This design was run with a modified .lib file in place of the original IHP SG13G2 PDK's. Gate delays, capacitances and power were changed (see the excerpt below), so these are not the results of the original IHP SG13G2. The PDK's .lef, .gds and wire RC files are unchanged.

<file path="config.mk">
export PLATFORM = ihp-sg13g2
export DESIGN_NAME = clock_display_mux
export DESIGN_NICKNAME = d
export VERILOG_FILES = /design/src/rtl/clock_display_mux.sv
export SDC_FILE = /design/constraint.sdc
export NUM_CORES = 1
export LEC_CHECK = 0
export BUFFER_PORTS_ARGS = -buffer_cell sg13g2_buf_2
export CAP_MARGIN = 10
export CORE_ASPECT_RATIO = 0.75
export CORE_MARGIN = 24
export CORE_UTILIZATION = 40
export DETAILED_ROUTE_END_ITERATION = 7
export GPL_ROUTABILITY_DRIVEN = 0
export HOLD_SLACK_MARGIN = 0.1
export LIB_FILES = /design/modified/sg13g2_stdcell_typ_1p20V_25C.lib
export PLACE_DENSITY = 0.57
export SYNTH_ARGS = -nofsm -noshare
export SYNTH_HDL_FRONTEND = slang
export SYNTH_SLANG_ARGS = --single-unit
</file>
<file path="constraint.sdc">
create_clock -name clk -period 1.95 [get_ports clk]
set_input_delay 0 -clock clk [delete_from_list [all_inputs] [get_ports clk]]
set_output_delay 0 -clock clk [all_outputs]
set_load 0.01 [all_outputs]
</file>
<file path="src/rtl/clock_display_mux.sv">
// Six-digit multiplexed 7-segment driver for an hr/min/sec time value, with a tear-free once-per-frame snapshot.
// Optional 12-hour display mode is enabled by defining DISP_12H_EN.
module clock_display_mux #(
  parameter int unsigned SCAN_DIV = 50000
) (
  input  logic       clk,
  input  logic       rst,
  input  logic [4:0] hr,
  input  logic [5:0] min,
  input  logic [5:0] sec,
  output logic [5:0] an,
  output logic [6:0] seg,
  output logic       dp,
  output logic       pm
);

  localparam int unsigned     CW        = (SCAN_DIV > 1) ? $clog2(SCAN_DIV) : 1;
  localparam logic [CW-1:0]   CNT_MAX   = CW'(SCAN_DIV - 1);
  localparam logic [6:0]      SEG_DASH  = 7'b0111111;
  localparam logic [6:0]      SEG_BLANK = 7'b1111111;

  function automatic logic [6:0] seg_code(input logic [3:0] d);
    logic [6:0] s;
    case (d)
      4'd0:    s = 7'b1000000;
      4'd1:    s = 7'b1111001;
      4'd2:    s = 7'b0100100;
      4'd3:    s = 7'b0110000;
      4'd4:    s = 7'b0011001;
      4'd5:    s = 7'b0010010;
      4'd6:    s = 7'b0000010;
      4'd7:    s = 7'b1111000;
      4'd8:    s = 7'b0000000;
      4'd9:    s = 7'b0010000;
      default: s = 7'b1111111;
    endcase
    return s;
  endfunction

  function automatic logic [3:0] bcd_tens(input logic [5:0] v);
    logic [5:0] q;
    q = v / 6'd10;
    return q[3:0];
  endfunction

  function automatic logic [3:0] bcd_ones(input logic [5:0] v);
    logic [5:0] r;
    r = v % 6'd10;
    return r[3:0];
  endfunction

  logic [CW-1:0] cnt_q, cnt_d;
  logic [2:0]    idx_q, idx_d;
  logic [16:0]   in_q, in_d;
  logic [16:0]   snap_q, snap_d;
  logic [5:0]    an_q, an_d;
  logic [6:0]    seg_q, seg_d;
  logic          dp_q, dp_d;
  logic          pm_q, pm_d;

  logic          stable_s;
  logic          tc_s;
  logic [4:0]    snap_hr_s;
  logic [5:0]    snap_min_s;
  logic [5:0]    snap_sec_s;
  logic          hr_ok_s, min_ok_s, sec_ok_s;
  logic [5:0]    hr_disp_s;
  logic [3:0]    hr_tens_s;

  // Scan counter, digit index and frame-boundary snapshot capture.
  always_comb begin
    in_d     = {hr, min, sec};
    stable_s = (in_q == in_d);
    tc_s     = (cnt_q == CNT_MAX);
    if (tc_s) begin
      cnt_d = '0;
      idx_d = (idx_q >= 3'd5) ? 3'd0 : idx_q + 3'd1;
    end else begin
      cnt_d = cnt_q + CW'(1);
      idx_d = idx_q;
    end
    // A changing input at the wrap keeps the previous frame's value whole.
    if (tc_s && (idx_q >= 3'd5) && stable_s) begin
      snap_d = in_q;
    end else begin
      snap_d = snap_q;
    end
  end

  // Digit decode from the snapshot for the digit currently selected by idx.
  always_comb begin
    snap_hr_s  = snap_q[16:12];
    snap_min_s = snap_q[11:6];
    snap_sec_s = snap_q[5:0];
    hr_ok_s    = (snap_hr_s <= 5'd23);
    min_ok_s   = (snap_min_s <= 6'd59);
    sec_ok_s   = (snap_sec_s <= 6'd59);
`ifdef DISP_12H_EN
    if (snap_hr_s == 5'd0) begin
      hr_disp_s = 6'd12;
    end else if (snap_hr_s > 5'd12) begin
      hr_disp_s = {1'b0, snap_hr_s - 5'd12};
    end else begin
      hr_disp_s = {1'b0, snap_hr_s};
    end
    pm_d = hr_ok_s && (snap_hr_s >= 5'd12);
`else
    hr_disp_s = {1'b0, snap_hr_s};
    pm_d      = 1'b0;
`endif
    hr_tens_s = bcd_tens(hr_disp_s);

    an_d  = 6'b111111;
    seg_d = SEG_BLANK;
    case (idx_q)
      3'd0: begin
        an_d  = 6'b111110;
        seg_d = sec_ok_s ? seg_code(bcd_ones(snap_sec_s)) : SEG_DASH;
      end
      3'd1: begin
        an_d  = 6'b111101;
        seg_d = sec_ok_s ? seg_code(bcd_tens(snap_sec_s)) : SEG_DASH;
      end
      3'd2: begin
        an_d  = 6'b111011;
        seg_d = min_ok_s ? seg_code(bcd_ones(snap_min_s)) : SEG_DASH;
      end
      3'd3: begin
        an_d  = 6'b110111;
        seg_d = min_ok_s ? seg_code(bcd_tens(snap_min_s)) : SEG_DASH;
      end
      3'd4: begin
        an_d  = 6'b101111;
        seg_d = hr_ok_s ? seg_code(bcd_ones(hr_disp_s)) : SEG_DASH;
      end
      3'd5: begin
        an_d = 6'b011111;
        if (!hr_ok_s) begin
          seg_d = SEG_DASH;
`ifdef DISP_12H_EN
        end else if (hr_tens_s == 4'd0) begin
          seg_d = SEG_BLANK;
`endif
        end else begin
          seg_d = seg_code(hr_tens_s);
        end
      end
      default: begin
        an_d  = 6'b111111;
        seg_d = SEG_BLANK;
      end
    endcase

    // Colon dots sit after the minutes-ones and hours-ones digits.
    if (((idx_q == 3'd2) || (idx_q == 3'd4)) && !snap_sec_s[0]) begin
      dp_d = 1'b0;
    end else begin
      dp_d = 1'b1;
    end
  end

  // State and output registers; reset blanks the display immediately.
  always_ff @(posedge clk or posedge rst) begin
    if (rst) begin
      cnt_q  <= '0;
      idx_q  <= 3'd0;
      in_q   <= 17'd0;
      snap_q <= 17'd0;
      an_q   <= 6'b111111;
      seg_q  <= 7'b1111111;
      dp_q   <= 1'b1;
      pm_q   <= 1'b0;
    end else begin
      cnt_q  <= cnt_d;
      idx_q  <= idx_d;
      in_q   <= in_d;
      snap_q <= snap_d;
      an_q   <= an_d;
      seg_q  <= seg_d;
      dp_q   <= dp_d;
      pm_q   <= pm_d;
    end
  end

  assign an  = an_q;
  assign seg = seg_q;
  assign dp  = dp_q;
  assign pm  = pm_q;

endmodule
</file>
<file path="ihp-sg13g2_excerpts/config.mk">
# Excerpt of ihp-sg13g2/config.mk
# A value set with ?= is a default, which the design's own settings replace.
export DONT_USE_CELLS += \
sg13g2_lgcp_1 \
sg13g2_sighold \
sg13g2_slgcp_1 \
sg13g2_dfrbp_2
export IO_PLACER_V ?= Metal2
export IO_PLACER_H ?= Metal3
export CORE_MARGIN ?= 17.5
export PLACE_DENSITY ?= 0.65
export MIN_ROUTING_LAYER    ?= Metal2
export MAX_ROUTING_LAYER    ?= Metal5
</file>
<file path="ihp-sg13g2_excerpts/tech.lef">
# Excerpt of ihp-sg13g2/lef/sg13g2_tech.lef
LAYER Metal1
  TYPE ROUTING ;
  DIRECTION HORIZONTAL ;
  PITCH 0.42 ;
  WIDTH 0.16 ;
END Metal1
LAYER Metal2
  TYPE ROUTING ;
  DIRECTION VERTICAL ;
  PITCH 0.48 ;
  WIDTH 0.20 ;
END Metal2
LAYER Metal3
  TYPE ROUTING ;
  DIRECTION HORIZONTAL ;
  PITCH 0.42 ;
  WIDTH 0.20 ;
END Metal3
LAYER Metal4
  TYPE ROUTING ;
  DIRECTION VERTICAL ;
  PITCH 0.48 ;
  WIDTH 0.20 ;
END Metal4
LAYER Metal5
  TYPE ROUTING ;
  DIRECTION HORIZONTAL ;
  PITCH 0.42 ;
  WIDTH 0.20 ;
END Metal5
# Excerpt of ihp-sg13g2/lef/sg13g2_stdcell.lef
SITE CoreSite
  CLASS CORE ;
  SIZE 0.48 BY 3.78 ;
END CoreSite
</file>
<file path="ihp-sg13g2_excerpts/setRC.tcl">
# Excerpt of ihp-sg13g2/setRC.tcl
# kohm/um and pF/um, for estimates until the routed wires are extracted.
set_layer_rc -layer Metal2 -resistance 2.53519E-03 -capacitance 1.69121E-04
set_layer_rc -layer Metal3 -resistance 1.54329E-03 -capacitance 1.82832E-04
set_layer_rc -layer Metal4 -resistance 6.31424E-04 -capacitance 1.66454E-04
set_layer_rc -layer Metal5 -resistance 6.84051E-04 -capacitance 8.57431E-05
set_wire_rc -signal -resistance 2.07259E-03 -capacitance 1.73072E-04
set_wire_rc -clock -resistance 2.48603E-03 -capacitance 1.44812E-04
</file>
<file path="ihp-sg13g2_excerpts/modified/cells.lib">
/* modified .lib (not the original values) */
/* An excerpt, not the whole library; the values are the modified ones that the flow read. Cells:
   for some kinds of gate, the type with the most instances after synthesis of the first run. Some
   cells of the worst setup path after layout of the first run are included. Some of that path's
   arcs have their delay table, with only the index points near the path's slews and loads. Of an
   arc's conditions, only those that set its delay on the path are kept. Further tables are
   examples, with their first few index points only. Other cells, attributes and tables are omitted.
   */
/* /design/modified/sg13g2_stdcell_typ_1p20V_25C.lib (modified) */
library (sg13g2_stdcell_typ_1p20V_25C) {
  delay_model : table_lookup;
  capacitive_load_unit (1,pf);
  leakage_power_unit : "1pW";
  time_unit : "1ns";
  voltage_unit : "1V";
  nom_voltage : 1.2;
  power_lut_template (POWER_7x7ds1) {
    variable_1 : input_transition_time;
    variable_2 : total_output_net_capacitance;
  }
  lu_table_template (TIMING_DELAY_7x7ds1) {
    variable_1 : input_net_transition;
    variable_2 : total_output_net_capacitance;
  }
  power_lut_template (passive_POWER_7x1ds1) {
    variable_1 : input_transition_time;
  }
  cell (sg13g2_a21oi_1) {
    area : 9.072;
    cell_leakage_power : 269.021;
    pin (Y) {
      direction : "output";
      function : "!((A1*A2)+B1)";
      max_capacitance : 0.3;
      timing () {
        related_pin : "A1";
        timing_sense : negative_unate;
        timing_type : combinational;
        cell_rise (TIMING_DELAY_7x7ds1) {
          index_1 ("0.0186, 0.0966, 0.174");
          index_2 ("0.001, 0.0234, 0.039");
          values ( \
            "0.0713035, 0.271629, 0.408479", \
            "0.110425, 0.320966, 0.458461", \
            "0.13184, 0.362447, 0.501691" \
          );
        }
      }
    }
    pin (A1) {
      direction : "input";
      capacitance : 0.00319476;
      rise_capacitance : 0.00316508;
      fall_capacitance : 0.00322444;
    }
    pin (A2) {
      direction : "input";
      capacitance : 0.00323246;
      rise_capacitance : 0.00328157;
      fall_capacitance : 0.00318335;
    }
    pin (B1) {
      direction : "input";
      capacitance : 0.00305099;
      rise_capacitance : 0.00312573;
      fall_capacitance : 0.00297626;
    }
  }
  cell (sg13g2_and2_1) {
    area : 9.072;
    cell_leakage_power : 210.543;
    pin (X) {
      direction : "output";
      function : "(A*B)";
      max_capacitance : 0.3;
      timing () {
        related_pin : "A";
        timing_sense : positive_unate;
        timing_type : combinational;
        cell_rise (TIMING_DELAY_7x7ds1) {
          index_1 ("0.0186, 0.0966, 0.174");
          index_2 ("0.001, 0.0234");
          values ( \
            "0.0928165, 0.189115", \
            "0.137882, 0.235543", \
            "0.167455, 0.266273" \
          );
        }
      }
    }
    pin (A) {
      direction : "input";
      capacitance : 0.00343246;
      rise_capacitance : 0.0034349;
      fall_capacitance : 0.00343;
    }
    pin (B) {
      direction : "input";
      capacitance : 0.00342376;
      rise_capacitance : 0.00349583;
      fall_capacitance : 0.0033517;
    }
  }
  cell (sg13g2_buf_1) {
    area : 7.2576;
    cell_leakage_power : 142.309;
    pin (X) {
      direction : "output";
      function : "A";
      max_capacitance : 0.3;
    }
    pin (A) {
      direction : "input";
      capacitance : 0.0026029;
      rise_capacitance : 0.00263664;
      fall_capacitance : 0.00256916;
    }
  }
  cell (sg13g2_buf_4) {
    area : 14.5152;
    pin (X) {
      direction : "output";
      function : "A";
      max_capacitance : 1.2;
      timing () {
        related_pin : "A";
        timing_sense : positive_unate;
        timing_type : combinational;
        cell_rise (TIMING_DELAY_7x7ds1) {
          index_1 ("0.174, 0.3294");
          index_2 ("0.001, 0.0936");
          values ( \
            "0.181848, 0.283308", \
            "0.2381, 0.346428" \
          );
        }
      }
    }
    pin (A) {
      direction : "input";
      capacitance : 0.00425747;
      rise_capacitance : 0.00443808;
      fall_capacitance : 0.00407688;
    }
  }
  cell (sg13g2_dfrbpq_1) {
    area : 48.9888;
    cell_leakage_power : 1368.18;
    pin (Q) {
      direction : "output";
      function : "IQ";
      max_capacitance : 0.3;
    }
    pin (CLK) {
      direction : "input";
      capacitance : 0.00329592;
      rise_capacitance : 0.00353353;
      fall_capacitance : 0.00301871;
      internal_power () {
        rise_power (passive_POWER_7x1ds1) {
          index_1 ("0.0186, 0.0966, 0.174");
          values ( \
            "0.0140294, 0.0135388, 0.0135724" \
          );
        }
      }
    }
    pin (D) {
      direction : "input";
      capacitance : 0.00168935;
      rise_capacitance : 0.00167734;
      fall_capacitance : 0.00170137;
    }
    pin (RESET_B) {
      direction : "input";
      capacitance : 0.00605313;
      rise_capacitance : 0.00606494;
      fall_capacitance : 0.00604327;
    }
    ff (IQ,IQN) {
      clear : "RESET_B'";
      clocked_on : "CLK";
      next_state : "D";
    }
  }
  cell (sg13g2_dfrbpq_2) {
    area : 50.8032;
    pin (Q) {
      direction : "output";
      function : "IQ";
      max_capacitance : 0.6;
      timing () {
        related_pin : "CLK";
        timing_sense : non_unate;
        timing_type : rising_edge;
        cell_fall (TIMING_DELAY_7x7ds1) {
          index_1 ("0.0186, 0.0966");
          index_2 ("0.001, 0.0468");
          values ( \
            "0.193483, 0.265836", \
            "0.237073, 0.309342" \
          );
        }
      }
    }
    pin (CLK) {
      direction : "input";
      capacitance : 0.00330708;
      rise_capacitance : 0.00354509;
      fall_capacitance : 0.00302939;
    }
    pin (D) {
      direction : "input";
      capacitance : 0.0016937;
      rise_capacitance : 0.00168186;
      fall_capacitance : 0.00170556;
    }
    pin (RESET_B) {
      direction : "input";
      capacitance : 0.00610556;
      rise_capacitance : 0.00611789;
      fall_capacitance : 0.00609529;
    }
    ff (IQ,IQN) {
      clear : "RESET_B'";
      clocked_on : "CLK";
      next_state : "D";
    }
  }
  cell (sg13g2_inv_1) {
    area : 5.4432;
    cell_leakage_power : 86.9444;
    pin (Y) {
      direction : "output";
      function : "!(A)";
      max_capacitance : 0.3;
      timing () {
        related_pin : "A";
        timing_sense : negative_unate;
        timing_type : combinational;
        cell_rise (TIMING_DELAY_7x7ds1) {
          index_1 ("0.0186, 0.0966, 0.174");
          index_2 ("0.001, 0.0234");
          values ( \
            "0.0232381, 0.0959335", \
            "0.0450117, 0.143938", \
            "0.055889, 0.181964" \
          );
        }
      }
    }
    pin (A) {
      direction : "input";
      capacitance : 0.00412913;
      rise_capacitance : 0.00420365;
      fall_capacitance : 0.00405462;
    }
  }
  cell (sg13g2_mux2_1) {
    area : 18.144;
    cell_leakage_power : 433.557;
    pin (X) {
      direction : "output";
      function : "(!S*A0)+(S*A1)";
      max_capacitance : 0.3;
    }
    pin (A0) {
      direction : "input";
      capacitance : 0.00311422;
      rise_capacitance : 0.00316177;
      fall_capacitance : 0.00306665;
    }
    pin (A1) {
      direction : "input";
      capacitance : 0.00323076;
      rise_capacitance : 0.00327813;
      fall_capacitance : 0.0031834;
    }
    pin (S) {
      direction : "input";
      capacitance : 0.00565635;
      rise_capacitance : 0.00570818;
      fall_capacitance : 0.00560451;
    }
  }
  cell (sg13g2_mux2_2) {
    area : 19.9584;
    pin (X) {
      direction : "output";
      function : "(!S*A0)+(S*A1)";
      max_capacitance : 0.6;
      timing () {
        related_pin : "S";
        timing_sense : negative_unate;
        timing_type : combinational;
        when : "(A0 * !A1)";
        cell_fall (TIMING_DELAY_7x7ds1) {
          index_1 ("0.0966, 0.174");
          index_2 ("0.001, 0.0468");
          values ( \
            "0.266777, 0.375585", \
            "0.296181, 0.404721" \
          );
        }
      }
    }
    pin (A0) {
      direction : "input";
      capacitance : 0.00310473;
      rise_capacitance : 0.00314894;
      fall_capacitance : 0.00306051;
    }
    pin (A1) {
      direction : "input";
      capacitance : 0.0032203;
      rise_capacitance : 0.00326467;
      fall_capacitance : 0.00317594;
    }
    pin (S) {
      direction : "input";
      capacitance : 0.00564724;
      rise_capacitance : 0.00569923;
      fall_capacitance : 0.00559524;
    }
  }
  cell (sg13g2_nand2_1) {
    area : 7.2576;
    cell_leakage_power : 140.555;
    pin (Y) {
      direction : "output";
      function : "!(A*B)";
      max_capacitance : 0.3;
    }
    pin (A) {
      direction : "input";
      capacitance : 0.00392486;
      rise_capacitance : 0.00398159;
      fall_capacitance : 0.00386814;
    }
    pin (B) {
      direction : "input";
      capacitance : 0.00405024;
      rise_capacitance : 0.0042106;
      fall_capacitance : 0.00388987;
    }
  }
  cell (sg13g2_nand3_1) {
    area : 9.072;
    pin (Y) {
      direction : "output";
      function : "!(A*B*C)";
      max_capacitance : 0.3;
      timing () {
        related_pin : "A";
        timing_sense : negative_unate;
        timing_type : combinational;
        cell_fall (TIMING_DELAY_7x7ds1) {
          index_1 ("0.0186, 0.0966");
          index_2 ("0.001, 0.0234");
          values ( \
            "0.0733624, 0.301006", \
            "0.115932, 0.362525" \
          );
        }
      }
      timing () {
        related_pin : "B";
        timing_sense : negative_unate;
        timing_type : combinational;
        cell_fall (TIMING_DELAY_7x7ds1) {
          index_1 ("0.0966, 0.174, 0.3294, 0.6408");
          index_2 ("0.001, 0.0234, 0.039");
          values ( \
            "0.132433, 0.372519, 0.528613", \
            "0.16105, 0.4252, 0.584021", \
            "0.199635, 0.51524, 0.686392", \
            "0.253102, 0.660801, 0.85939" \
          );
        }
      }
    }
    pin (A) {
      direction : "input";
      capacitance : 0.00391649;
      rise_capacitance : 0.00396541;
      fall_capacitance : 0.00386757;
    }
    pin (B) {
      direction : "input";
      capacitance : 0.00409291;
      rise_capacitance : 0.00423628;
      fall_capacitance : 0.00394954;
    }
    pin (C) {
      direction : "input";
      capacitance : 0.00405167;
      rise_capacitance : 0.00421634;
      fall_capacitance : 0.003887;
    }
  }
  cell (sg13g2_nor2_1) {
    area : 7.2576;
    cell_leakage_power : 129.361;
    pin (Y) {
      direction : "output";
      function : "!(A+B)";
      max_capacitance : 0.3;
      internal_power () {
        related_pin : "B";
        rise_power (POWER_7x7ds1) {
          index_1 ("0.0186, 0.0966, 0.174");
          index_2 ("0.001, 0.0234");
          values ( \
            "0.00186792, 0.00221729", \
            "0.00179816, 0.00200548", \
            "0.00192702, 0.00198698" \
          );
        }
      }
    }
    pin (A) {
      direction : "input";
      capacitance : 0.00349678;
      rise_capacitance : 0.00346401;
      fall_capacitance : 0.00352956;
    }
    pin (B) {
      direction : "input";
      capacitance : 0.00335692;
      rise_capacitance : 0.00344169;
      fall_capacitance : 0.00327214;
    }
  }
  cell (sg13g2_nor2_2) {
    area : 10.8864;
    pin (Y) {
      direction : "output";
      function : "!(A+B)";
      max_capacitance : 0.3;
      timing () {
        related_pin : "A";
        timing_sense : negative_unate;
        timing_type : combinational;
        cell_rise (TIMING_DELAY_7x7ds1) {
          index_1 ("0.0186, 0.0966");
          index_2 ("0.001, 0.0234");
          values ( \
            "0.0602737, 0.162491", \
            "0.095974, 0.209454" \
          );
        }
      }
    }
    pin (A) {
      direction : "input";
      capacitance : 0.00667382;
      rise_capacitance : 0.00662124;
      fall_capacitance : 0.0067264;
    }
    pin (B) {
      direction : "input";
      capacitance : 0.00644497;
      rise_capacitance : 0.00661379;
      fall_capacitance : 0.00627614;
    }
  }
  cell (sg13g2_nor4_2) {
    area : 21.7728;
    pin (Y) {
      direction : "output";
      function : "!(A+B+C+D)";
      max_capacitance : 0.6;
      timing () {
        related_pin : "D";
        timing_sense : negative_unate;
        timing_type : combinational;
        cell_rise (TIMING_DELAY_7x7ds1) {
          index_1 ("0.0186, 0.0966, 0.174");
          index_2 ("0.001, 0.0468, 0.078");
          values ( \
            "0.0952668, 0.520068, 0.802676", \
            "0.132402, 0.559262, 0.842963", \
            "0.159747, 0.601039, 0.884464" \
          );
        }
      }
    }
    pin (A) {
      direction : "input";
      capacitance : 0.00662271;
      rise_capacitance : 0.0065462;
      fall_capacitance : 0.00669921;
    }
    pin (B) {
      direction : "input";
      capacitance : 0.00657473;
      rise_capacitance : 0.00655478;
      fall_capacitance : 0.00659467;
    }
    pin (C) {
      direction : "input";
      capacitance : 0.00652287;
      rise_capacitance : 0.00655517;
      fall_capacitance : 0.00649057;
    }
    pin (D) {
      direction : "input";
      capacitance : 0.00636407;
      rise_capacitance : 0.00657648;
      fall_capacitance : 0.00615165;
    }
  }
  cell (sg13g2_o21ai_1) {
    area : 9.072;
    cell_leakage_power : 317.866;
    pin (Y) {
      direction : "output";
      function : "!((A1+A2)*B1)";
      max_capacitance : 0.3;
      timing () {
        related_pin : "A1";
        timing_sense : negative_unate;
        timing_type : combinational;
        cell_rise (TIMING_DELAY_7x7ds1) {
          index_1 ("0.0186, 0.0966, 0.174");
          index_2 ("0.001, 0.0234");
          values ( \
            "0.0909044, 0.304133", \
            "0.129674, 0.348204", \
            "0.154882, 0.38592" \
          );
        }
      }
      internal_power () {
        related_pin : "B1";
        rise_power (POWER_7x7ds1) {
          index_1 ("0.0186, 0.0966, 0.174");
          index_2 ("0.001, 0.0234");
          values ( \
            "0.00186423, 0.00242956", \
            "0.00169541, 0.00216974", \
            "0.00185863, 0.00201051" \
          );
        }
      }
    }
    pin (A1) {
      direction : "input";
      capacitance : 0.00411329;
      rise_capacitance : 0.0042263;
      fall_capacitance : 0.00400028;
    }
    pin (A2) {
      direction : "input";
      capacitance : 0.00407553;
      rise_capacitance : 0.0043036;
      fall_capacitance : 0.00384747;
    }
    pin (B1) {
      direction : "input";
      capacitance : 0.00391575;
      rise_capacitance : 0.00402554;
      fall_capacitance : 0.00380596;
    }
  }
  cell (sg13g2_or2_1) {
    area : 9.072;
    cell_leakage_power : 188.428;
    pin (X) {
      direction : "output";
      function : "(A+B)";
      max_capacitance : 0.3;
      timing () {
        related_pin : "A";
        timing_sense : positive_unate;
        timing_type : combinational;
        cell_rise (TIMING_DELAY_7x7ds1) {
          index_1 ("0.0186, 0.0966");
          index_2 ("0.001, 0.0234, 0.039");
          values ( \
            "0.077786, 0.168831, 0.228768", \
            "0.129072, 0.220839, 0.280849" \
          );
        }
      }
    }
    pin (A) {
      direction : "input";
      capacitance : 0.00283906;
      rise_capacitance : 0.00282819;
      fall_capacitance : 0.00284992;
    }
    pin (B) {
      direction : "input";
      capacitance : 0.00264169;
      rise_capacitance : 0.0027013;
      fall_capacitance : 0.00258206;
    }
  }
  cell (sg13g2_tielo) {
    area : 7.2576;
    cell_leakage_power : 84.4581;
    pin (L_LO) {
      direction : "output";
      function : "0";
    }
  }
  cell (sg13g2_xnor2_1) {
    area : 14.5152;
    cell_leakage_power : 514.185;
    pin (Y) {
      direction : "output";
      function : "!(A^B)";
      max_capacitance : 0.3;
      timing () {
        related_pin : "A";
        timing_sense : non_unate;
        timing_type : combinational;
        cell_rise (TIMING_DELAY_7x7ds1) {
          index_1 ("0.0186, 0.0966");
          index_2 ("0.001, 0.0234, 0.039");
          values ( \
            "0.0592917, 0.203192, 0.301218", \
            "0.0893122, 0.238255, 0.336678" \
          );
        }
      }
    }
    pin (A) {
      direction : "input";
      capacitance : 0.00579044;
      rise_capacitance : 0.00582463;
      fall_capacitance : 0.00575626;
    }
    pin (B) {
      direction : "input";
      capacitance : 0.00524096;
      rise_capacitance : 0.0052629;
      fall_capacitance : 0.00521902;
    }
  }
}
</file>
# results with the modified .lib
# Cells and area after synthesis of the first run, for the excerpt's cell types
# synth_cell_usage
cell_type,count,total_area_um2
dfrbpq_1,67,3282.2
o21ai_1,62,562.5
nor2_1,50,362.9
buf_1,44,319.3
inv_1,37,201.4
a21oi_1,36,326.6
nand2_1,36,261.3
xnor2_1,20,290.3
nand3_1,19,172.4
mux2_1,18,326.6
and2_1,10,90.7
mux2_2,7,139.7
or2_1,6,54.4
nor4_2,2,43.5
nor2_2,2,21.8
tielo,1,7.3
other types (18),197,2209.0
all cells,614,8671.9

# Slew, load and delay along the final worst setup path of the first run
# With extracted wires. A load is pins plus wire; the timer also models wire resistance, so a delay can differ from the table's value at that load.
# layout_launch
path_kind,flip-flop to flip-flop
launch_clk_at_ns,0.4100
# layout_arcs
cell_type,arc,edges,wire_delay_in_ns,input_slew_ns,output_load_pF,cell_delay_ns
dfrbpq_2,CLK to Q,rise to fall,0.0000,0.0390,0.0118,0.2219
nor2_2,A to Y,fall to rise,0.0002,0.0366,0.0046,0.0851
nand3_1,A to Y,rise to fall,0.0000,0.0642,0.0091,0.1849
nor4_2,D to Y,fall to rise,0.0001,0.1684,0.0095,0.2392
nand3_1,B to Y,rise to fall,0.0001,0.2340,0.0043,0.2180
buf_2,A to X,fall to fall,0.0000,0.1420,0.0172,0.1712
nor4_2,D to Y,fall to rise,0.0004,0.0534,0.0144,0.2364
buf_4,A to X,rise to rise,0.0000,0.3096,0.0561,0.2945
mux2_2,S to X,rise to fall,0.0005,0.1012,0.0029,0.2731
# layout_capture
t_arrival_ns,2.3360
t_required_ns,2.2214
setup_slack_ns,-0.1146

# results with the modified .lib
==> results of run 1 <==
## state kept, by name, indices dropped and copies added, names as in the netlist
| signal | cells |
|---|---|
| in_q | 17 |
| snap_q | 17 |
| cnt_q | 16 |
| seg | 7 |
| an | 6 |
| idx_q | 3 |
| dp | 1 |
## logic make-up after synthesis
group | Yosys count | synth area share
simple gates | 241 | 0.251
other cells | 1 | 0.000837
buf+inv | 95 | 0.0806
xor+xnor | 39 | 0.0653
flops | 67 | 0.378
compound gates | 146 | 0.170
mux | 25 | 0.0538
## worst max-delay path by stage
stage                        startpoint                     end  slack, ps  cells past startpoint
floorplan           cnt_q[12]$_DFF_PP0_  snap_q[14]$_DFFE_PP0P_       -150                      8
global placement    cnt_q[13]$_DFF_PP0_   snap_q[7]$_DFFE_PP0P_       -210                      8
detailed placement  cnt_q[13]$_DFF_PP0_   snap_q[7]$_DFFE_PP0P_       -210                      8
CTS                 cnt_q[13]$_DFF_PP0_   snap_q[6]$_DFFE_PP0P_       -160                      8
global route        cnt_q[13]$_DFF_PP0_   snap_q[4]$_DFFE_PP0P_       -340                      8
finish              cnt_q[13]$_DFF_PP0_   snap_q[5]$_DFFE_PP0P_       -110                      8
## cell type report
cell class / count / area [um2] / area share
sequential: 67 / 3300 / 0.283
inverter: 37 / 203 / 0.0174
clock buffer: 30 / 867 / 0.0744
tie: 1 / 7.26 / 0.000623
multi-input combinational: 451 / 4820 / 0.413
timing repair buffer: 256 / 2460 / 0.211
## placed cells by master, fill, tap and decap left out, types with 19 or more instances in the layout
cell / count
nor3_1: 20
dfrbpq_1: 58
nand2_1: 32
o21ai_1: 62
nand2b_1: 20
buf_1: 148
nand3_1: 19
a22oi_1: 25
xnor2_1: 20
nor2_1: 43
a21oi_1: 34
inv_1: 36
xor2_1: 19
buf_2: 80
nor2b_1: 26
## worst max-delay path, stage by stage (launching register included)
cell      delay (ps)
dfrbpq_2         220
nor2_2            90
nand3_1          180
nor4_2           240
nand3_1          220
buf_2            170
nor4_2           240
buf_4            290
mux2_2           270
## what timing repair did
action / in CTS / in global routing
setup endpoints to repair: 22 / 27
pin swaps: 2 / 22
endpoints found under the hold margin: 20 / 0
gates cloned: 0 / 0
hold buffers: 18 / 0
resized for setup: 6 / 53
setup buffers: 1 / 11
## through the flow
step / hold WS [ps] / TNS [ps]
3_3_place_gp: 129 / -3030
6_report: 193 / -1540
4_1_cts: 149 / -2060
3_5_place_dp: 131 / -3130
5_1_grt: 157 / -5310
2_1_floorplan: 37.4 / -2060
## power groups by stage
stage / clock network [uW] / logic, uW / registers, uW
after floorplan: 0 / 33.7 / 2360
after global placement: 0 / 62.7 / 2360
after detailed placement: 0 / 64.3 / 2360
after CTS: 1860 / 85.0 / 2330
after global routing: 1920 / 93.2 / 2330
final: 1830 / 84.9 / 2330
## per-layer routing
metal   up-vias  GRT usage  routed length [um]
Metal1     2629          -                   -
Metal2     2332      0.158                9410
Metal3      128      0.133               10700
Metal4        2   0.000461                 532
Metal5        -          0                   4
==> flow_summary.yaml, run 1 <==
run_status:
  status: "complete, but fails checks"
  violations: "max-fanout violations, negative setup slack"
setup_path:
  r2r_end: "snap_q[5]$_DFFE_PP0P_"
  crit_path_end_kind: "flip-flop"
  cp.arrival_ps: 2340
  worstPathRequired_ps: 2220
  r2r_cells: 8
  cp_max_fo: 8
  path_class: "flip-flop to flip-flop"
  rrSetupSlack_ps: -110
  critPathLaunchType: "flip-flop"
  r2r_start: "cnt_q[13]$_DFF_PP0_"
die:
  n_tap_cell: 0
  rows: 33
  start_util: 0.409
  die_w_um: 218
  io_pins: 34
  die_height_um: 176
  core-area_um2: 21200
  dieArea_um2: 38300
clock_network:
  htree_levels: 4
  cts_buffers: 17
  clockBufferDepth: 2
  clkLatencyLatePin_ps: 420
  cts_tree: "done"
  cts_root_buffer: "buf_8"
  cts_sinks: 67
  clk_pin_slew_ps: 40
logic_synthesis:
  yosysTopAreaCell: "dfrbpq_1"
  synth_top_cells_by_count: "67 x dfrbpq_1, 62 x o21ai_1, 50 x nor2_1"
  yosysWarnings: 1
  synth.top_cells.by_area: "dfrbpq_1 38%, o21ai_1 6.5%, nor2_1 4.2%"
  synth_fp_nets: 633
  synth_most_common_cell: "dfrbpq_1"
  ys_ff_latch: 67
  ys_types: 34
  syn_avg_cell_area_um2: 14.1
  synth_top_flop_cell: "dfrbpq_1"
  syn-cell-area_um2: 8670
  seq_area_frac_synth: 0.378
  synth_top_area_frac: 0.378
  netlist_instances: 614
finish:
  fin_nets: 850
  layout-drive-gt1-share: 0.203
  stdcell_area_um2: 11700
  num-fill-cells: 1215
  final_cells: 842
  syn_to_final_growth_pct: 34.4
  final_util: 0.550
  antenna_cells: 0
power:
  p_leak_uw: 1.04
  p_int_uw: 3630
  netSwitchingFraction: 0.145
  peakVddDrop_mv: 39.6
  seqPwrFrac: 0.549
  total_power_uw: 4250
  clockPowerShare: 0.431
  combPwrFrac: 0.020
  power_density_nw_per_um2: 364
  p_switching_uw: 615
routing:
  via_count: 5091
  vias_per_cell: 6.05
  detail-route-antenna-nets: 0
  drt_iter0_drc: 288
  firstDrtPassIters: 7
  routed_wl_mm: 20.7
  post_drt_wl_per_cell_um: 24.5
  drc: 0
grt:
  grt_max_degree: 17
  antenna_found_initial: 0
  gr-usage-all-layers: 0.0724
  grt_pass1_wl_mm: 32.7
  overflow: 0
  grt_pass1_vias: 5186
hold_path:
  hold_start: "hr[4]"
  min_path_cells: 2
  hold-path-endpoint: "in_q[16]$_DFF_PP0_"
  hp-class: "input pin to flip-flop"
placed_design:
  postPlaceCellArea_um2: 10200
  dp_slack_ps: -207
  place_hpwl_mm: 16.2
  dp.cells: 784
  io_buffers: 32
timing:
  setup_ws_ps: -115
  drv_fanout: 1
  finalSetupViolCount: 16
  hold_violations: 0
  clock_skew_ps: 11.5
  min_period_ps: 2060
  final-max-slew-violation-count: 0
  rsz0062_at_grt: "yes"
  fin_crit_sh: 1.06
  tightest_slew_ps: 409
  relSlewSlack: 0.837
  fmax_ghz: 0.484
run:
  drv_cap: 0
Power figures use the tool's default switching activity.
==> inputs of run 2 (changes only) <==
--- a/config.mk
+++ b/config.mk
@@ -9,12 +9,14 @@
 export CAP_MARGIN = 10
 export CORE_ASPECT_RATIO = 0.75
 export CORE_MARGIN = 24
-export CORE_UTILIZATION = 40
+export CORE_UTILIZATION = 30
+export CTS_BUF_LIST = sg13g2_buf_4
 export DETAILED_ROUTE_END_ITERATION = 7
 export GPL_ROUTABILITY_DRIVEN = 0
 export HOLD_SLACK_MARGIN = 0.1
 export LIB_FILES = /design/modified/sg13g2_stdcell_typ_1p20V_25C.lib
-export PLACE_DENSITY = 0.57
+export PLACE_DENSITY = 0.45
+export SLEW_MARGIN = 40
 export SYNTH_ARGS = -nofsm -noshare
 export SYNTH_HDL_FRONTEND = slang
 export SYNTH_SLANG_ARGS = --single-unit
# results with the modified .lib
==> run 2 against run 1 <==
Compared with the run above: the run still ends with max-fanout violations, negative setup slack unresolved; count of clock-buffer cells in the layout is 13 lower; clock power is 60% lower; global-route usage is 1.2 points lower; hold slack gained 13 ps; utilization fell by 15 points; flip-flop and latch count unchanged; final area shrank 2.2%; via count is 0.12% higher; wire length increased by 5.8%; sequential power about the same; first-iteration DRC count fell by 3.1%; clock skew is 7.5 ps higher; largest power group unchanged.
==> flow_summary.yaml, run 2 (synthesis gave the netlist of run 1 again) <==
run_status:
  status: "complete, but fails checks"
  violations: "max-fanout violations, negative setup slack"
finish:
  layout-drive-gt1-share: 0.213
  final_common_cell: "buf_1"
  largestRegisters: "in_q: 17 flops, snap_q: 17 flops, cnt_q: 16 flops"
  num-fill-cells: 1843
  fin_nets: 866
  syn_to_final_growth_pct: 31.4
  antenna_cells: 0
  mostFrequentLayoutCells: "154 x buf_1, 72 x buf_2, 62 x o21ai_1"
  stdcell_area_um2: 11400
setup_path:
  critPathLaunchType: "flip-flop"
  crit_family: "simple AND/OR/NAND/NOR gates"
  r2r_start: "cnt_q[13]$_DFF_PP0_"
  cp_slowest_stage_delay_ps: 290
  crit_path_end_kind: "flip-flop"
  path_class: "flip-flop to flip-flop"
  r2r_end: "snap_q[5]$_DFFE_PP0P_"
  r2r_cells: 8
  rrSetupSlack_ps: -100
  path_buf_inv: 2
  cp.arrival_ps: 2300
  worstPathRequired_ps: 2200
  critical-path-slowest-cell: "buf_4"
  cp_cell_sequence: "nor2_2, nand3_1, nor4_2, nand3_1, buf_2, nor4_2, buf_4, mux2_2"
  cp_max_fo: 8
hold_path:
  hold-path-endpoint: "in_q[15]$_DFF_PP0_"
  min_path_cells: 2
  hp-class: "input pin to flip-flop"
  hold_start: "hr[3]"
placed_design:
  io_buffers: 32
  postPlaceCellArea_um2: 10200
  place_hpwl_mm: 17.5
routing:
  routed_wl_mm: 21.9
  firstDrtPassIters: 4
  via_count: 5097
  vias_per_cell: 5.94
  drt_iter0_drc: 279
  detail-route-antenna-nets: 0
  post_drt_wl_per_cell_um: 25.5
  drc: 0
timing:
  hold_violations: 0
  setup_ws_ps: -104
  rsz0062_at_grt: "yes"
  relSlewSlack: 0.788
  fmax_ghz: 0.487
  final-max-slew-violation-count: 0
  tightest_slew_ps: 532
  whs_ps: 205
  fin_crit_sh: 1.05
  drv_fanout: 1
  min_period_ps: 2050
  finalSetupViolCount: 17
  clock_skew_ps: 19.0
die:
  start_util: 0.308
  io_pins: 34
  die_w_um: 244
  core-area_um2: 28200
  rows: 38
  die_height_um: 195
  dieArea_um2: 47700
  n_tap_cell: 0
clock_network:
  cts_tree: "done"
  clockBufferDepth: 2
  clk_pin_slew_ps: 60
  htree_levels: 4
  cts_sinks: 67
  cts_buffers: 17
  cts_root_buffer: "buf_4"
  clkLatencyLatePin_ps: 400
run:
  drv_cap: 0
grt:
  grt_pass1_wl_mm: 34.2
  gr-usage-all-layers: 0.0608
  overflow: 0
  grt_pass1_vias: 5417
  grt_max_degree: 17
  antenna_found_initial: 0
power:
  p_leak_uw: 1.68
  peakVddDrop_mv: 7.24
  power_density_nw_per_um2: 275
[run 2: layout make-up]
| type | count | area (um2) | share of cell area |
|---|---|---|---|
| Clock buffer | 17 | 247 | 0.0216 |
| Inverter | 37 | 203 | 0.0178 |
| Timing Repair Buffer | 272 | 2680 | 0.235 |
| Clock inverter | 13 | 70.8 | 0.00621 |
| Tie cell | 1 | 7.26 | 0.000637 |
| Sequential cell | 67 | 3300 | 0.290 |
| Multi-Input combinational cell | 451 | 4880 | 0.428 |
[run 2: worst max path at each step]
stage	slack [ps]	start	endpoint	depth (start not counted)
global route	-310	cnt_q[13]$_DFF_PP0_	snap_q[5]$_DFFE_PP0P_	8
detailed placement	-240	cnt_q[13]$_DFF_PP0_	snap_q[5]$_DFFE_PP0P_	7
finish	-100	cnt_q[13]$_DFF_PP0_	snap_q[5]$_DFFE_PP0P_	8
global placement	-230	cnt_q[13]$_DFF_PP0_	snap_q[5]$_DFFE_PP0P_	7
floorplan	-150	cnt_q[12]$_DFF_PP0_	snap_q[14]$_DFFE_PP0P_	8
CTS	-100	cnt_q[13]$_DFF_PP0_	snap_q[5]$_DFFE_PP0P_	8
[run 2: power by group]
group | switching (uW) | internal (uW) | total, uW
clock | 418 | 314 | 733
sequential | 8.27 | 2310 | 2320
combinational | 42.0 | 43.4 | 85.5
total | 469 | 2670 | 3140
[run 2: timing repair]
action | CTS | global route
hold endpoints to repair | 22 | 0
setup buffers | 7 | 19
hold buffers | 18 | 0
pin swaps | 10 | 41
endpoints found under the setup margin | 23 | 36
resized for setup | 14 | 81
gates cloned | 0 | 0
[run 2: stage by stage]
step | total power [uW] | setup slack (ps) | setup TNS (ps) | utilization | instances
5_1_grt | 3230 | -311 | -4860 | 0.404 | 858
3_3_place_gp | 2420 | -227 | -3370 | 0.361 | 785
2_1_floorplan | 2400 | -150 | -2060 | - | 614
3_5_place_dp | 2420 | -243 | -4020 | 0.361 | 786
4_1_cts | 3160 | -104 | -1100 | 0.387 | 841
6_report | 3140 | -104 | -1070 | 0.404 | 858
[run 2: per-layer routing]
layer   routed length [um]  vias up  track usage  share of wire
Metal5                   0        -            0              0
Metal1                   -     2654            -              -
Metal2                9710     2353        0.123           0.44
Metal4                 405        0            0          0.019
Metal3               11700       90        0.120           0.54
==> inputs of run 3 (changes only) <==
--- a/config.mk
+++ b/config.mk
@@ -16,6 +16,7 @@
 export HOLD_SLACK_MARGIN = 0.1
 export LIB_FILES = /design/modified/sg13g2_stdcell_typ_1p20V_25C.lib
 export PLACE_DENSITY = 0.45
+export REMOVE_ABC_BUFFERS = 1
 export SLEW_MARGIN = 40
 export SYNTH_ARGS = -nofsm -noshare
 export SYNTH_HDL_FRONTEND = slang
# results with the modified .lib
==> run 3 against run 2 <==
Compared with the run above: non-clock buffer count increased by 25; via count increased by 3.8%; clock power increased by 2%; sequential share of layout area decreased by 0.12 points; the flow still finishes with violations (max-fanout violations, negative setup slack); first-iteration DRC count increased by 24%; final area increased by 0.57%; global-route usage increased by 0.072 points; largest power group unchanged; hold slack got worse by 5.2 ps.
==> flow_summary.yaml, run 3 (synthesis gave the netlist of run 1 again) <==
finish:
  fin_nets: 891
  largestRegisters: "in_q: 17 flops, snap_q: 17 flops, cnt_q: 16 flops"
  antenna_cells: 0
  syn_to_final_growth_pct: 32.2
  multiInputGateArea_um2: 4860
  final_cells: 883
  seqCellArea_um2: 3310
  layout-drive-gt1-share: 0.200
  num-fill-cells: 1853
  mostFrequentLayoutCells: "178 x buf_1, 77 x buf_2, 62 x o21ai_1"
  final_common_cell: "buf_1"
die:
  dieArea_um2: 47700
  n_tap_cell: 0
  die_w_um: 244
  io_pins: 34
  core-area_um2: 28200
  die_height_um: 195
  rows: 38
  start_util: 0.308
placed_design:
  io_buffers: 32
  dp.cells: 814
  dp_slack_ps: -150
  place_hpwl_mm: 17.3
setup_path:
  critPathLaunchType: "flip-flop"
  cp_slowest_stage_delay_ps: 250
  path_class: "flip-flop to flip-flop"
  cp.arrival_ps: 2250
  cp_max_fo: 8
  worstPathRequired_ps: 2220
  cp_cell_sequence: "nor2_2, nand3_1, nor4_2, nand3_1, buf_2, nor4_2, buf_2, buf_8, mux2_2"
  crit_path_end_kind: "flip-flop"
  critical-path-slowest-cell: "mux2_2"
timing:
  fmax_ghz: 0.504
  relSlewSlack: 0.852
  tightest_slew_ps: 372
  hold_violations: 0
  drv_fanout: 1
  finalSetupViolCount: 8
  final-max-slew-violation-count: 0
  fin_crit_sh: 1.02
  min_period_ps: 1980
  rsz0062_at_grt: "yes"
  setup_ws_ps: -34.6
  clock_skew_ps: 19.8
clock_network:
  cts_sinks: 67
  clockBufferDepth: 2
  cts_root_buffer: "buf_4"
  cts_tree: "done"
  cts_buffers: 17
  clkLatencyLatePin_ps: 410
  clk_pin_slew_ps: 70
  htree_levels: 4
routing:
  wl_metal4_um: 614
  wl_metal3_mm: 11.5
  via_count: 5290
  drt_iter0_drc: 345
  vias_per_cell: 5.99
  firstDrtPassIters: 4
  routed_wl_mm: 22.2
  detail-route-antenna-nets: 0
  post_drt_wl_per_cell_um: 25.1
  metal2_length_mm: 10.1
  drc: 0
power:
  power_density_nw_per_um2: 275
  peakVddDrop_mv: 2.91
  p_leak_uw: 1.67
run_status:
  violations: "max-fanout violations, negative setup slack"
  status: "complete, but fails checks"
grt:
  grt_pass1_wl_mm: 34.8
  grt_pass1_vias: 5536
  antenna_found_initial: 0
  grt_max_degree: 17
  overflow: 0
  gr-usage-all-layers: 0.0615
hold_path:
  hp-class: "input pin to flip-flop"
run:
  drv_cap: 0
run 3: cell count changes in the layout (fill, tap and decap cells not counted), sizes merged:
| cell | change |
|---|---|
| buf | +25 |
run 3: path summary, 6_finish.rpt:
path	from	end	slack (ps)	cells after the start
min in group asynchronous	rst	cnt_q[0]$_DFF_PP0_	490	3
max reg2reg	cnt_q[12]$_DFF_PP0_	snap_q[5]$_DFFE_PP0P_	-30	9
max	cnt_q[12]$_DFF_PP0_	snap_q[5]$_DFFE_PP0P_	-30	9
min reg2reg	cnt_q[3]$_DFF_PP0_	cnt_q[3]$_DFF_PP0_	350	1
min	min[5]	in_q[11]$_DFF_PP0_	200	2
max in group asynchronous	rst	an[0]$_DFF_PP1_	760	5
run 3: where the power goes:
part | switching [uW] | internal, uW
clock | 431 | 314
combinational | 41.9 | 44.2
sequential | 8.34 | 2310
run 3: critical path: cells and delay by family, from the launching register on:
family | cells | cell delay (ps)
AND/OR/NAND/NOR | 5 | 870
flip-flops | 1 | 230
multiplexers | 1 | 250
buffers and inverters | 3 | 510
run 3: what timing repair did:
| item | CTS | global route |
|---|---|---|
| setup buffers | 2 | 20 |
| pin swaps | 6 | 33 |
| endpoints found under the setup margin | 23 | 25 |
| resized for setup | 11 | 72 |
| endpoints found under the hold margin | 21 | 0 |
| hold buffers | 18 | 0 |
run 3: layout make-up:
class | count | area share
Clock inverter | 13 | 0.00617
Timing Repair Buffer | 297 | 0.241
Multi-Input combinational cell | 451 | 0.424
Tie cell | 1 | 0.000633
Sequential cell | 67 | 0.289
Inverter | 37 | 0.0176
Clock buffer | 17 | 0.0215
run 3: stage by stage:
stage | total power (uW) | TNS [ps] | instance area, um2 | hold WS, ps | utilization
6_report | 3150 | -202 | 11500 | 200 | 0.407
5_1_grt | 3240 | -3520 | 11500 | 157 | 0.407
4_1_cts | 3170 | -826 | 11000 | 179 | 0.390
3_5_place_dp | 2430 | -2240 | 10300 | 131 | 0.367
3_3_place_gp | 2420 | -2560 | 10300 | 129 | 0.367
2_1_floorplan | 2400 | -16930 | 8180 | 37.4 | -
run 3: layer usage:
metal   global-route usage  share of wire  vias up
Metal5                   0         0.0010        -
Metal3               0.119           0.52      115
Metal1                   -              -     2709
Metal4            0.000807          0.028        3
Metal2               0.127           0.45     2463
